===== src/rtl/spike_event_tx_pkg.sv =====
// Shared definitions for the spike event link: handshake states and the default event width.
package spike_event_tx_pkg;

    localparam int DEF_ID_WIDTH = 4;

    typedef enum logic [1:0] {
        IDLE    = 2'd0,
        REQ     = 2'd1,
        RELEASE = 2'd2
    } hs_state_e;

endpackage


===== src/rtl/spike_event_tx_sync_fifo.sv =====
// Single-clock FIFO with free-running wrapping pointers and a separate occupancy counter.
module sync_fifo #(
    parameter int WIDTH = 4,
    parameter int DEPTH = 4
) (
    input  logic                     clk_i,
    input  logic                     rst_i,
    input  logic                     push_i,
    input  logic [WIDTH-1:0]         wdata_i,
    input  logic                     pop_i,
    output logic [WIDTH-1:0]         rdata_o,
    output logic                     full_o,
    output logic                     empty_o,
    output logic [$clog2(DEPTH):0]   count_o
);

    localparam int AW = $clog2(DEPTH);
    localparam int CW = AW + 1;

    logic [WIDTH-1:0] mem_q [DEPTH];
    logic [AW-1:0]    wr_ptr_q, rd_ptr_q;
    logic [CW-1:0]    count_q;
    logic             do_push, do_pop;

    assign full_o  = (count_q == CW'(DEPTH));
    assign empty_o = (count_q == '0);
    assign count_o = count_q;
    assign rdata_o = mem_q[rd_ptr_q];

    // Guarded here too so a careless caller can never corrupt the occupancy.
    assign do_push = push_i && !full_o;
    assign do_pop  = pop_i && !empty_o;

    always_ff @(posedge clk_i or posedge rst_i) begin
        if (rst_i) begin
            wr_ptr_q <= '0;
            rd_ptr_q <= '0;
            count_q  <= '0;
        end else begin
            if (do_push) wr_ptr_q <= wr_ptr_q + AW'(1);
            if (do_pop)  rd_ptr_q <= rd_ptr_q + AW'(1);
            count_q <= count_q + CW'(do_push) - CW'(do_pop);
        end
    end

    always_ff @(posedge clk_i) begin
        if (do_push) mem_q[wr_ptr_q] <= wdata_i;
    end

endmodule


===== src/rtl/spike_event_tx.sv =====
// Spike event transmitter: buffers neuron indices and hands them to the host over a 4-phase req/ack link.
module spike_event_tx
    import spike_event_tx_pkg::*;
#(
    parameter int ID_WIDTH   = DEF_ID_WIDTH,
    parameter int FIFO_DEPTH = 4
) (
    input  logic                          clk,
    input  logic                          reset,
    input  logic                          event_valid_in,
    input  logic [ID_WIDTH-1:0]           event_id_in,
    output logic                          event_ready_out,
    input  logic                          ack_in,
    output logic                          req_out,
    output logic [ID_WIDTH-1:0]           data_out,
    output logic                          overflow_out,
    output logic [$clog2(FIFO_DEPTH):0]   fifo_count_out
);

    hs_state_e           state_q, state_d;
    logic                req_q, req_d;
    logic [ID_WIDTH-1:0] data_q, data_d;
    logic                overflow_q;
    logic                ack_meta_q, ack_s_q;

    logic                fifo_full, fifo_empty, push, pop;
    logic [ID_WIDTH-1:0] fifo_head;

    assign event_ready_out = !fifo_full;
    assign push            = event_valid_in && event_ready_out;

    sync_fifo #(
        .WIDTH (ID_WIDTH),
        .DEPTH (FIFO_DEPTH)
    ) u_fifo (
        .clk_i   (clk),
        .rst_i   (reset),
        .push_i  (push),
        .wdata_i (event_id_in),
        .pop_i   (pop),
        .rdata_o (fifo_head),
        .full_o  (fifo_full),
        .empty_o (fifo_empty),
        .count_o (fifo_count_out)
    );

    always_ff @(posedge clk or posedge reset) begin
        if (reset) begin
            ack_meta_q <= 1'b0;
            ack_s_q    <= 1'b0;
            overflow_q <= 1'b0;
        end else begin
            ack_meta_q <= ack_in;
            ack_s_q    <= ack_meta_q;
            overflow_q <= overflow_q | (event_valid_in & fifo_full);
        end
    end

    always_ff @(posedge clk or posedge reset) begin
        if (reset) begin
            state_q <= IDLE;
            req_q   <= 1'b0;
            data_q  <= '0;
        end else begin
            state_q <= state_d;
            req_q   <= req_d;
            data_q  <= data_d;
        end
    end

    // A stale ack still high in IDLE blocks new requests until the host lowers it.
    always_comb begin
        state_d = state_q;
        req_d   = req_q;
        data_d  = data_q;
        pop     = 1'b0;
        case (state_q)
            IDLE: begin
                if (!fifo_empty && !ack_s_q) begin
                    data_d  = fifo_head;
                    req_d   = 1'b1;
                    state_d = REQ;
                end
            end
            REQ: begin
                if (ack_s_q) begin
                    pop     = 1'b1;
                    req_d   = 1'b0;
                    state_d = RELEASE;
                end
            end
            RELEASE: begin
                if (!ack_s_q) state_d = IDLE;
            end
            default: state_d = IDLE;
        endcase
    end

    assign req_out      = req_q;
    assign data_out     = data_q;
    assign overflow_out = overflow_q;

endmodule


===== config.mk =====
export PLATFORM = ihp-sg13g2
export DESIGN_NAME = spike_event_tx
export DESIGN_NICKNAME = d
export VERILOG_FILES = /design/src/rtl/spike_event_tx_pkg.sv /design/src/rtl/spike_event_tx_sync_fifo.sv /design/src/rtl/spike_event_tx.sv
export SDC_FILE = /design/constraint.sdc
export NUM_CORES = 1
export LEC_CHECK = 0
export BUFFER_PORTS_ARGS = -buffer_cell sg13g2_buf_2
export CAP_MARGIN = 20
export CELL_PAD_IN_SITES_DETAIL_PLACEMENT = 1
export CELL_PAD_IN_SITES_GLOBAL_PLACEMENT = 2
export CORE_UTILIZATION = 45
export DETAILED_ROUTE_END_ITERATION = 8
export GPL_TIMING_DRIVEN = 1
export PLACE_DENSITY_LB_ADDON = 0.1
export SETUP_SLACK_MARGIN = 0.5
export SLEW_MARGIN = 20
export SYNTH_ARGS = -nofsm -noshare
export SYNTH_HDL_FRONTEND = slang
export SYNTH_SLANG_ARGS = --single-unit

===== constraint.sdc =====
create_clock -name clk -period 2.9 [get_ports clk]
set_input_delay 0.29 -clock clk [delete_from_list [all_inputs] [get_ports clk]]
set_output_delay 0.29 -clock clk [all_outputs]
set_load 0.01 [all_outputs]

Word-level counts from Yosys, hierarchy flattened
Memory sizes are Yosys's and may differ from the RTL's. A register that Yosys moved wholly into a read port is not among the register bits. Index checks and enable logic that the tools add are counted.

Add/subtract/negate cells: 4. Eq/ne operators: 6. Muxes and demuxes: 11. Bitwise logic cells: 2. Reductions and logical operators: 13.

Operators with widths (count): $mux 1 (6); $mux 2 (3); $ne 2x2->1 const B (3); $pmux 2 s3 (1); $reduce_and 3->1 (2); $add 2x1->2 const B (2); $logic_and 1x1->1 (4); $add 3x1->3 (1); $eq 3x3->1 const B (1); $logic_not 1->1 (3); $logic_not 3->1 (1); $sub 3x1->3 (1); $eq 2x1->1 const B (1); $eq 2x2->1 const B (1); $logic_not 2->1 (1); $pmux 1 s2 (1); $reduce_and 2->1 (1); $reduce_bool 2->1 (1); $and 1x1->1 (1); $or 1x1->1 (1).

Register bits after elaboration: 13. Bits in writable memories: 16. Bits of input ports: 8. Output and inout bits: 10. Logic and storage cells: 45. Memories kept: 1.

Memories: u_fifo.mem_q (depth 4, width 4, rd ports 1, clocked after Yosys merged registers in 1, wr ports 1, line spike_event_tx_sync_fifo.sv:20) `logic [WIDTH-1:0] mem_q [DEPTH];`.

Logic depth before layout (Yosys ltp)
Gate-level depths: netlist of run 1.

Depth in word-level cells: 6. Gate-level depth with buffers: 6. Depth with buffers taken out: 4.

By module
Synthesis of run 1 repeated with hierarchy kept, for this count alone.

Cells, all modules: 116. Area, all modules: 2725.2 µm².

By module, submodules not included: sync_fifo (times used 1, cells each 88, area an instance 2032.1 µm², seq. area each 1126.7 µm²); spike_event_tx (times used 1, cells each 28, area an instance 693.1 µm², seq. area each 489.9 µm²).

Least setup slack after synthesis of run 1
Ideal clock, no wire load.

Path type: register -> register. Start point: reg u_fifo.count_q[0] (netlist: u_fifo.count_o[0]). End point: mem u_fifo.mem_q[3][0]. Setup time: 0.122 ns. Arrival: 0.836 ns. Required time: 2.778 ns. Setup slack: 1.943 ns. Stages on the path, launching flop included: 7. Path buffers: 2. Period minus slack after synthesis: 0.957 ns. Cells stage by stage: dfrbpq_1 > buf_8 > nor2_2 > a21oi_2 > and3_1 > buf_2 > mux2_1.

Word-level cells in the longest chain between the ends: 6.

RTL lines: start, declared (line spike_event_tx_sync_fifo.sv:22) `logic [CW-1:0] count_q;`; start signal, assigned (line spike_event_tx_sync_fifo.sv:42) `count_q <= count_q + CW'(do_push) - CW'(do_pop);`; $eq 3x3->1 * (line spike_event_tx_sync_fifo.sv:25) `assign full_o = (count_q == CW'(DEPTH));`; $logic_not 1->1 * (line spike_event_tx_sync_fifo.sv:31, spike_event_tx.sv:29); $logic_and 1x1->1 (line spike_event_tx.sv:30) `assign push = event_valid_in && event_ready_out;`; $logic_and 1x1->1 * (line spike_event_tx_sync_fifo.sv:31) `assign do_push = push_i && !full_o;`; $mux 1 * (line spike_event_tx_sync_fifo.sv:47) `if (do_push) mem_q[wr_ptr_q] <= wdata_i;`; $mux 1 (implied by the code) * (line spike_event_tx_sync_fifo.sv:47); end, declared (line spike_event_tx_sync_fifo.sv:20).

Every way passes the cells marked *; elsewhere a longest branch is shown, timed or not.

Worst setup path after layout of run 1
Start point: reg u_fifo.count_q[0] (netlist: u_fifo.count_o[0]). End point: mem u_fifo.mem_q[1][0].

The elaborated chain is that of the path after synthesis.

==> results.sh, run 1 <==
export IMPL_required_ps=3000
export IMPL_p_per_area_nw_per_um2=536
export IMPL_ys_flop_type="dfrbpq_1"
export IMPL_drc=0
export IMPL_swShare_pct=22.6
export IMPL_rsz0062_at_grt="false"
export IMPL_r2r_start="u_fifo.count_o[0]$_DFF_PP0_"
export IMPL_antenna_found_initial=0
export IMPL_rows=20
export IMPL_yosys_warnings=1
export IMPL_areaGrowthSynthToFinish_pct=15.0
export IMPL_yosysMostFrequentCell="dfrbpq_1"
export IMPL_slew_headroom_pct=86.4
export IMPL_start_kind="flop"
export IMPL_p_int_mw=1.28
export IMPL_fp_dieW_um=112
export IMPL_fmax_ghz=0.811
export IMPL_ioPinCount=18
export IMPL_fanout_violations=0
export IMPL_p_clk_share_pct=14.1
export IMPL_ys_top_cells_by_count="dfrbpq_1 (33), mux2_1 (21), nand2_1 (6)"
export IMPL_port_buffers=17
export IMPL_end_kind="flop"
export IMPL_min_from="ack_in"
export IMPL_cts_sinks=33
export IMPL_path_clk_slew_ps=40
export IMPL_grt_overflow=0
export IMPL_hold_violations=0
export IMPL_skew_ps=4.74
export IMPL_finalSetupViolations=0
export IMPL_nFillCells=365
export IMPL_path_cells="buf_1 -> nor2_2 -> a21oi_2 -> nand3b_1 -> mux2_1"
export IMPL_drv_cap=0
export IMPL_hold_path_class="in2reg"
export IMPL_drive_gt1_share_pct=19.2
export IMPL_detail_route_wl_per_cell_um=27.2
export IMPL_wirelength_metal2_um=2390
export IMPL_fin_crit_sh_pct=42.5
export IMPL_grt_max_degree=9
export IMPL_post_cts_setup_buffers=0
export IMPL_cts_hold_buf=0
export IMPL_grt_pass1_vias=1008
export IMPL_pwr_share_seq_pct=60.8
export IMPL_dpl_hpwl_um=3150
export IMPL_wl_metal3_um=1840
export IMPL_critPathLaunch="u_fifo.count_o[0]$_DFF_PP0_"
export IMPL_p_leak_nw=175
export IMPL_pwr_share_comb_pct=25.1
export IMPL_clk_path_buf_depth=2
export IMPL_switching_power_mw=0.373
export IMPL_path_max_fanout=8
export IMPL_synth_distinct_cells=28
export IMPL_cts_tree="built"
export IMPL_cp_slowest_cell="nand3b_1"
export IMPL_post_place_cells=140
export IMPL_critPathBufInv=1
export IMPL_slew_violations=0
export IMPL_num_vias=902
export IMPL_dr_pass1_iters=4
export IMPL_nWellTaps=0
export IMPL_yosysTopAreaCellShare_pct=60.2
export IMPL_avgSynthCellArea_sq_um=24.6
export IMPL_htree_levels=3
export IMPL_core_area_sq_um=5810
export IMPL_tightest_slew_ps=342
export IMPL_path_delay_family="simple AND/OR/NAND/NOR gates"
export IMPL_period_minus_slack_ps=1230
export IMPL_final_util_pct=53.2
export IMPL_stdcell_count=156
export IMPL_syn_area_sq_um=2690
export IMPL_synth_cells=109
export IMPL_slowest_delay_ps=330
export IMPL_criticalPathCategory="reg2reg"
export IMPL_fin_nets=159
export IMPL_finalSetupTns_ps=0
export IMPL_num_antenna_cells=0
export IMPL_insertion_delay_ps=220
export IMPL_grt_total_usage_pct=5.34
export IMPL_gp_congestion=0.453
export IMPL_grt_pass1_wl_um=6950
export IMPL_fp_dieH_um=112
export IMPL_synth_seq_cells=33
export IMPL_vias_per_cell=5.78
export IMPL_routed_wl_um=4250
export IMPL_route_metal4_wl_um=18
export IMPL_ant_nets=0
export IMPL_synth_top_cells_by_area="dfrbpq_1 (60%), mux2_1 (14%), mux4_1 (5.7%)"
export IMPL_initial_core_util_pct=46.3
export IMPL_numCtsBuffers=9
export IMPL_ctsResizeCount=0
export IMPL_drtIter0Drc=40
export IMPL_yosysTopAreaCell="dfrbpq_1"
export IMPL_cts_root_buf="buf_4"
export IMPL_ir_drop_v=0.00352
export IMPL_cp_arrival_ps=1330
export IMPL_status="complete, no violations"
export IMPL_die_area_sq_um=12600
export IMPL_yosysSeqAreaShare_pct=60.2
stage by stage:
stage	worst slack [ps]	power, mW	area [sq um]	hold slack [ps]
3_5_place_dp	1660	1.44	2920	199
2_1_floorplan	1940	1.32	2790	184
3_3_place_gp	1710	1.41	2920	184
6_report	1670	1.65	3090	162
5_1_grt	1550	1.74	3090	140
4_1_cts	1630	1.67	3090	156
layer usage:
layer	track usage [%]	share of wire, %
Metal2	13.8	56
Metal3	8.26	43
Metal4	0	0.42
Metal5	0	0
flip-flops by register name (all words and copies together) (netlist names):
signal / cells
u_fifo.count_o: 3
overflow_out: 1
u_fifo.wr_ptr_q: 2
ack_s_q: 1
state_q: 2
u_fifo.rd_ptr_q: 2
req_out: 1
data_out: 4
ack_meta_q: 1
u_fifo.mem_q: 16
cells in the final DEF, fill, tap and decap left out:
cell type,netlist,final
dfrbpq_1,33,33
mux2_1,21,21
buf_2,3,17
tiehi,1,16
inv_1,4,11
buf_4,0,9
nand2_1,6,6
nor3_1,5,5
mux4_1,4,4
buf_1,1,4
nand3b_1,3,3
nor2_1,3,3
xor2_1,3,3
xnor2_1,3,3
o21ai_1,3,3
and3_1,2,2
a21oi_1,2,2
or4_1,1,1
nor2_2,1,1
inv_8,1,1
a21oi_2,1,1
nor2b_1,1,1
or2_1,1,1
nand3_1,1,1
a21o_1,1,1
a221oi_1,1,1
mux2_2,1,1
and2_1,1,1
worst paths after layout:
| kind | end | slack [ps] | depth (start not counted) |
|---|---|---|---|
| min | ack_meta_q$_DFF_PP0_ | 160 | 1 |
| max in group asynchronous | data_out[3]$_DFFE_PP0P_ | 2240 | 3 |
| max | u_fifo.mem_q[1][0]$_DFFE_PP_ | 1670 | 5 |
| max reg2reg | u_fifo.mem_q[1][0]$_DFFE_PP_ | 1670 | 5 |
| min reg2reg | ack_s_q$_DFF_PP0_ | 210 | 0 |
| min in group asynchronous | u_fifo.rd_ptr_q[0]$_DFFE_PP0P_ | 370 | 2 |
layout make-up:
cell class                 count  area (sq um)  area share [%]
inverter                       5          39.9            1.29
clock inverter                 7          38.1            1.23
clock buffer                   9           131            4.23
timing repair buffer          21           183            5.93
sequential                    33          1620            52.4
tie                           16           116            3.76
multi-input combinational     65           963            31.2
power by group through the flow:
| stage | Clock, mW | Combinational [mW] | Sequential, mW |
|---|---|---|---|
| after global routing | 0.262 | 0.452 | 1.03 |
| after CTS | 0.239 | 0.421 | 1.01 |
| after floorplan | 0 | 0.339 | 0.980 |
| after detailed placement | 0 | 0.419 | 1.02 |
| after global placement | 0 | 0.404 | 1.01 |
| final | 0.234 | 0.415 | 1.01 |
kinds of logic after synthesis:
family	Yosys count	share of synthesized area (%)
multiplexers	26	20.6
AO/OA/AOI/OAI	8	3.24
buffers and inverters	10	3.65
flip-flops	33	60.2
XOR/XNOR	6	3.24
other	1	0.270
AND/OR/NAND/NOR	25	8.78
(Power assumes the default switching activity.)
==> inputs of run 2 (changes only) <==
- CORE_UTILIZATION: 45 -> 42
- clock period: 2.9 -> 1.25 ns (I/O delays scaled with it)
==> run 2 against run 1 <==
Wire length is 6.3% higher; die area is 4.9% higher; critical path depth stayed put; sequential power is 130% higher; via count is 6.7% higher.
==> results.sh, run 2 (synthesis results as in run 1) <==
export IMPL_min_from="event_id_in[3]"
export IMPL_gp_congestion=0.448
export IMPL_numCtsBuffers=9
export IMPL_insertion_delay_ps=230
export IMPL_port_buffers=17
export IMPL_final_common_cell="buf_2"
export IMPL_vias_per_cell=5.53
export IMPL_grt_pass1_wl_um=7100
export IMPL_rsz0062_at_grt="true"
export IMPL_use_metal3_pct=7.93
export IMPL_largest_register_ff_count=16
export IMPL_grt_total_usage_pct=5.30
export IMPL_areaGrowthSynthToFinish_pct=23.6
export IMPL_layout_common_cells="buf_2 (27), dfrbpq_1 (26), mux2_1 (21)"
export IMPL_num_vias=962
export IMPL_detail_route_wl_per_cell_um=25.9
export IMPL_initial_core_util_pct=44.6
export IMPL_grt_util_metal2_pct=14.0
export IMPL_period_minus_slack_ps=906
export IMPL_drive_gt1_share_pct=32.8
export IMPL_p_total_mw=4.04
export IMPL_r2r_cells=5
export IMPL_grt_pass1_vias=1067
export IMPL_routed_wl_um=4520
export IMPL_switching_power_mw=0.920
export IMPL_hold_path_class="in2reg"
export IMPL_antenna_found_initial=0
export IMPL_end_kind="flop"
export IMPL_clk_path_buf_depth=2
export IMPL_path_max_fanout=6
export IMPL_crit_reg2reg_capture="u_fifo.count_o[0]$_DFF_PP0_"
export IMPL_grt_overflow=0
export IMPL_p_per_area_nw_per_um2=1220
export IMPL_skew_ps=6.37
export IMPL_cp_arrival_ps=1020
export IMPL_finalSetupViolations=0
export IMPL_finalSetupTns_ps=0
export IMPL_status="complete, no violations"
export IMPL_fp_dieH_um=115
export IMPL_top_register="u_fifo.mem_q"
export IMPL_path_clk_slew_ps=40
export IMPL_pre_cts_ws_ps=173
export IMPL_hold_violations=0
export IMPL_drc=0
export IMPL_num_antenna_cells=0
export IMPL_tightest_slew_ps=225
export IMPL_reg2reg_slack_ps=340
export IMPL_hold_path_end="u_fifo.mem_q[2][3]$_DFFE_PP_"
export IMPL_drtIter0Drc=43
export IMPL_setup_ws_ps=344
export IMPL_ioPinCount=18
export IMPL_nFillCells=373
export IMPL_fin_nets=177
export IMPL_slew_headroom_pct=91.0
export IMPL_fin_crit_sh_pct=72.5
export IMPL_drv_cap=0
export IMPL_start_kind="flop"
export IMPL_p_leak_nw=175
export IMPL_swShare_pct=22.8
export IMPL_dr_pass1_iters=4
export IMPL_htree_levels=3
export IMPL_holdPathStages=2
export IMPL_pwr_share_seq_pct=58.0
export IMPL_metal4_usage_pct=0
export IMPL_ir_drop_v=0.00557
export IMPL_cts_sinks=33
export IMPL_top_usage_layer="Metal2"
export IMPL_ant_nets=0
export IMPL_cts_root_buf="buf_4"
export IMPL_dpl_hpwl_um=3160
export IMPL_rows=20
export IMPL_finalInstanceArea_sq_um=3320
export IMPL_place_area_sq_um=2940
export IMPL_required_ps=1360
export IMPL_nWellTaps=0
export IMPL_grt_max_degree=9
export IMPL_regArea_sq_um=1630
export IMPL_cts_tree="built"
export IMPL_r2r_start="state_q[1]$_DFFE_PP0P_"
export IMPL_core_area_sq_um=6020
export IMPL_p_clk_share_pct=13.7
export IMPL_pwr_share_comb_pct=28.2
export IMPL_fanout_violations=0
export IMPL_fmax_ghz=1.10
export IMPL_p_int_mw=3.11
export IMPL_fp_dieW_um=115
export IMPL_slew_violations=0
export IMPL_criticalPathCategory="reg2reg"
export IMPL_multiInputGateArea_sq_um=985
export IMPL_die_area_sq_um=13200
## run 2: cell types whose count changed in the layout (fill, tap and decap cells not counted), sizes merged
| cell | change |
|---|---|
| buf | +17 |
| dlygate4sd3 | +1 |
## run 2: final cells by class
type                            instances  area share, %
Inverter                                5           1.20
Multi-Input combinational cell         65           29.7
Clock buffer                            9           3.94
Sequential cell                        33           49.1
Timing Repair Buffer                   39           11.4
Clock inverter                          7           1.15
Tie cell                               16           3.50
## run 2: layer usage
metal | part of all wire [%] | routed length [um]
Metal5 | 0 | 0
Metal4 | 0.22 | 10
Metal3 | 42 | 1910
Metal2 | 57 | 2600
## run 2: worst max-delay path by stage
stage / start / to
after floorplan: u_fifo.count_o[0]$_DFF_PP0_ / u_fifo.mem_q[2][0]$_DFFE_PP_
after global placement: state_q[1]$_DFFE_PP0P_ / u_fifo.count_o[0]$_DFF_PP0_
after detailed placement: ack_s_q$_DFF_PP0_ / u_fifo.count_o[0]$_DFF_PP0_
after CTS: state_q[1]$_DFFE_PP0P_ / u_fifo.count_o[0]$_DFF_PP0_
after global routing: state_q[1]$_DFFE_PP0P_ / u_fifo.count_o[0]$_DFF_PP0_
final: state_q[1]$_DFFE_PP0P_ / u_fifo.count_o[0]$_DFF_PP0_
## run 2: through the flow
step / util (%) / std cells / hold slack [ps]
global route: 55.1 / 174 / 95.6
finish: 55.1 / 174 / 109
CTS: 54.1 / 170 / 102
floorplan: - / 124 / 157
global placement: 48.8 / 142 / 184
detailed placement: 48.8 / 142 / 189
## run 2: repair_timing
action	4_1_cts	5_1_grt
pin swaps	6	4
hold buffers	1	0
hold endpoints to repair	1	0
setup endpoints to repair	28	33
resized for setup	14	8
setup buffers	11	4
## run 2: power groups by stage
stage | Clock, mW | Sequential, mW | Combinational (mW)
finish | 0.554 | 2.34 | 1.14
global route | 0.619 | 2.39 | 1.24
CTS | 0.567 | 2.34 | 1.09
detailed placement | 0 | 2.37 | 0.971
global placement | 0 | 2.35 | 0.941
floorplan | 0 | 2.28 | 0.788
## run 2: critical path: stages (launching register included)
cell      delay [ps]
dfrbpq_2         190
nand3b_1         120
buf_4            110
or2_1            110
a221oi_1         130
mux2_2           140
==> inputs of run 3 (changes only) <==
- clock period: 1.25 -> 0.9 ns (I/O delays scaled with it)
==> run 3 against run 2 <==
The run now ends with negative setup slack unresolved; clock-buffer cell count stayed put; clock skew is 1.4 ps lower; utilization is 4.7 points higher; maximum frequency is 2.6% lower; via count is 3.4% higher; combinational power is 75% higher; final cell count is 11% higher; register-to-register slack worse by 370 ps; hold slack worse by 24 ps; total power is 48% higher; critical endpoint unchanged; largest cell class unchanged.
==> results.sh, run 3 (synthesis results as in run 1) <==
export IMPL_status="finished with violations"
export IMPL_violations="negative setup slack"
export IMPL_fanout_violations=0
export IMPL_ant_nets=0
export IMPL_drc=0
export IMPL_cts_tree="built"
export IMPL_switching_power_mw=1.35
export IMPL_ir_drop_v=0.0148
export IMPL_rsz0062_at_grt="true"
export IMPL_r2r_cells=4
export IMPL_grt_pass1_vias=1127
export IMPL_gp_congestion=0.454
export IMPL_cp_arrival_ps=1040
export IMPL_largest_register_ff_count=16
export IMPL_period_minus_slack_ps=930
export IMPL_layout_common_cells="dfrbpq_1 (27), buf_1 (26), mux2_1 (21)"
export IMPL_pre_cts_ws_ps=-8.30
export IMPL_num_antenna_cells=0
export IMPL_routed_wl_um=4660
export IMPL_vias_per_cell=5.16
export IMPL_nWellTaps=0
export IMPL_rows=20
export IMPL_grt_overflow=0
export IMPL_areaGrowthSynthToFinish_pct=34.1
export IMPL_path_max_fanout=3
export IMPL_detail_route_wl_per_cell_um=24.1
export IMPL_r2r_start="state_q[1]$_DFFE_PP0P_"
export IMPL_insertion_delay_ps=220
export IMPL_cts_sinks=33
export IMPL_drv_cap=0
export IMPL_initial_core_util_pct=44.6
export IMPL_top_register="u_fifo.mem_q"
export IMPL_place_area_sq_um=3060
export IMPL_post_place_cells=153
export IMPL_fp_dieH_um=115
export IMPL_fp_dieW_um=115
export IMPL_cts_root_buf="buf_4"
export IMPL_finalInstanceArea_sq_um=3600
export IMPL_core_area_sq_um=6020
export IMPL_die_area_sq_um=13200
export IMPL_hold_path_class="in2async"
export IMPL_grt_max_degree=9
export IMPL_p_leak_nw=162
export IMPL_drtIter0Drc=56
export IMPL_grt_pass1_wl_um=7320
export IMPL_wl_metal3_um=1890
export IMPL_final_common_cell="dfrbpq_1"
export IMPL_wirelength_metal2_um=2760
export IMPL_port_buffers=17
export IMPL_p_per_area_nw_per_um2=1660
export IMPL_dpl_hpwl_um=3120
export IMPL_pwr_share_comb_pct=33.5
export IMPL_crit_reg2reg_capture="u_fifo.count_o[0]$_DFF_PP0_"
export IMPL_num_vias=995
export IMPL_criticalPathCategory="reg2reg"
export IMPL_fin_nets=196
export IMPL_dr_pass1_iters=4
export IMPL_p_int_mw=4.61
export IMPL_fmax_ghz=1.08
export IMPL_end_kind="flop"
export IMPL_slew_violations=0
export IMPL_hold_violations=0
export IMPL_finalSetupViolations=3
export IMPL_skew_ps=4.96
export IMPL_p_clk_share_pct=12.7
export IMPL_tightest_slew_ps=222
export IMPL_swShare_pct=22.6
export IMPL_path_clk_slew_ps=40
export IMPL_route_metal4_wl_um=7
export IMPL_reg2reg_slack_ps=-30
export IMPL_numCtsBuffers=9
export IMPL_fin_crit_sh_pct=103
export IMPL_stdcell_count=193
export IMPL_grt_total_usage_pct=5.31
export IMPL_pwr_share_seq_pct=53.8
export IMPL_antenna_found_initial=0
export IMPL_setup_ws_ps=-30.1
export IMPL_htree_levels=3
export IMPL_ioPinCount=18
export IMPL_required_ps=1010
export IMPL_slew_headroom_pct=91.1
export IMPL_clk_path_buf_depth=2
export IMPL_drive_gt1_share_pct=31.6
export IMPL_start_kind="flop"
export IMPL_final_util_pct=59.8
## run 3: what timing repair did
| item | in CTS | in global routing |
|---|---|---|
| cloned | 0 | 0 |
| pin swaps | 8 | 9 |
| setup buffers | 15 | 8 |
| setup endpoints to repair | 41 | 41 |
| resized for setup | 27 | 5 |
| hold endpoints to repair | 1 | 1 |
## run 3: layout make-up
class / count / area [sq um]
clock buffer: 9 / 131
clock inverter: 7 / 38.1
fill: 363 / 2420
inverter: 5 / 41.7
multi-input combinational: 65 / 1010
sequential: 33 / 1630
tie: 16 / 116
timing repair buffer: 58 / 642
## run 3: worst max path at each step
stage | startpoint | endpoint
floorplan | u_fifo.count_o[0]$_DFF_PP0_ | u_fifo.mem_q[2][0]$_DFFE_PP_
global placement | u_fifo.count_o[1]$_DFF_PP0_ | u_fifo.mem_q[3][0]$_DFFE_PP_
global route | state_q[1]$_DFFE_PP0P_ | u_fifo.count_o[0]$_DFF_PP0_
detailed placement | state_q[1]$_DFFE_PP0P_ | u_fifo.count_o[0]$_DFF_PP0_
CTS | state_q[1]$_DFFE_PP0P_ | u_fifo.count_o[0]$_DFF_PP0_
finish | state_q[1]$_DFFE_PP0P_ | u_fifo.count_o[0]$_DFF_PP0_
## run 3: power by group through the flow
stage / Sequential [mW] / Clock, mW / Combinational (mW)
floorplan: 3.17 / 0 / 1.09
global placement: 3.19 / 0 / 1.50
detailed placement: 3.21 / 0 / 1.53
CTS: 3.21 / 0.783 / 1.92
global route: 3.26 / 0.850 / 2.17
finish: 3.21 / 0.758 / 2.00
## run 3: routing by layer
layer   global-route usage (%)  up-vias  part of all wire (%)
Metal2                    14.0      433                    59
Metal4                       0        0                  0.15
Metal1                       -      558                     -
Metal3                    7.99        4                    41
Metal5                       0        -                     0
## run 3: critical path, stage by stage, from the launching register on
cell and delay [ps]:
dfrbpq_2 180, nand3b_1 170, or2_1 160, a221oi_1 160, mux2_2 150
## run 3: stage by stage
stage / total power [mW] / hold slack, ps / setup TNS (ps)
after floorplan: 4.26 / 122 / -213
after global placement: 4.69 / 182 / -7.06
after detailed placement: 4.75 / 182 / -33.7
after CTS: 5.91 / -48.8 / -9.67
after global routing: 6.28 / 72.7 / -979
final: 5.96 / 85.6 / -64.9
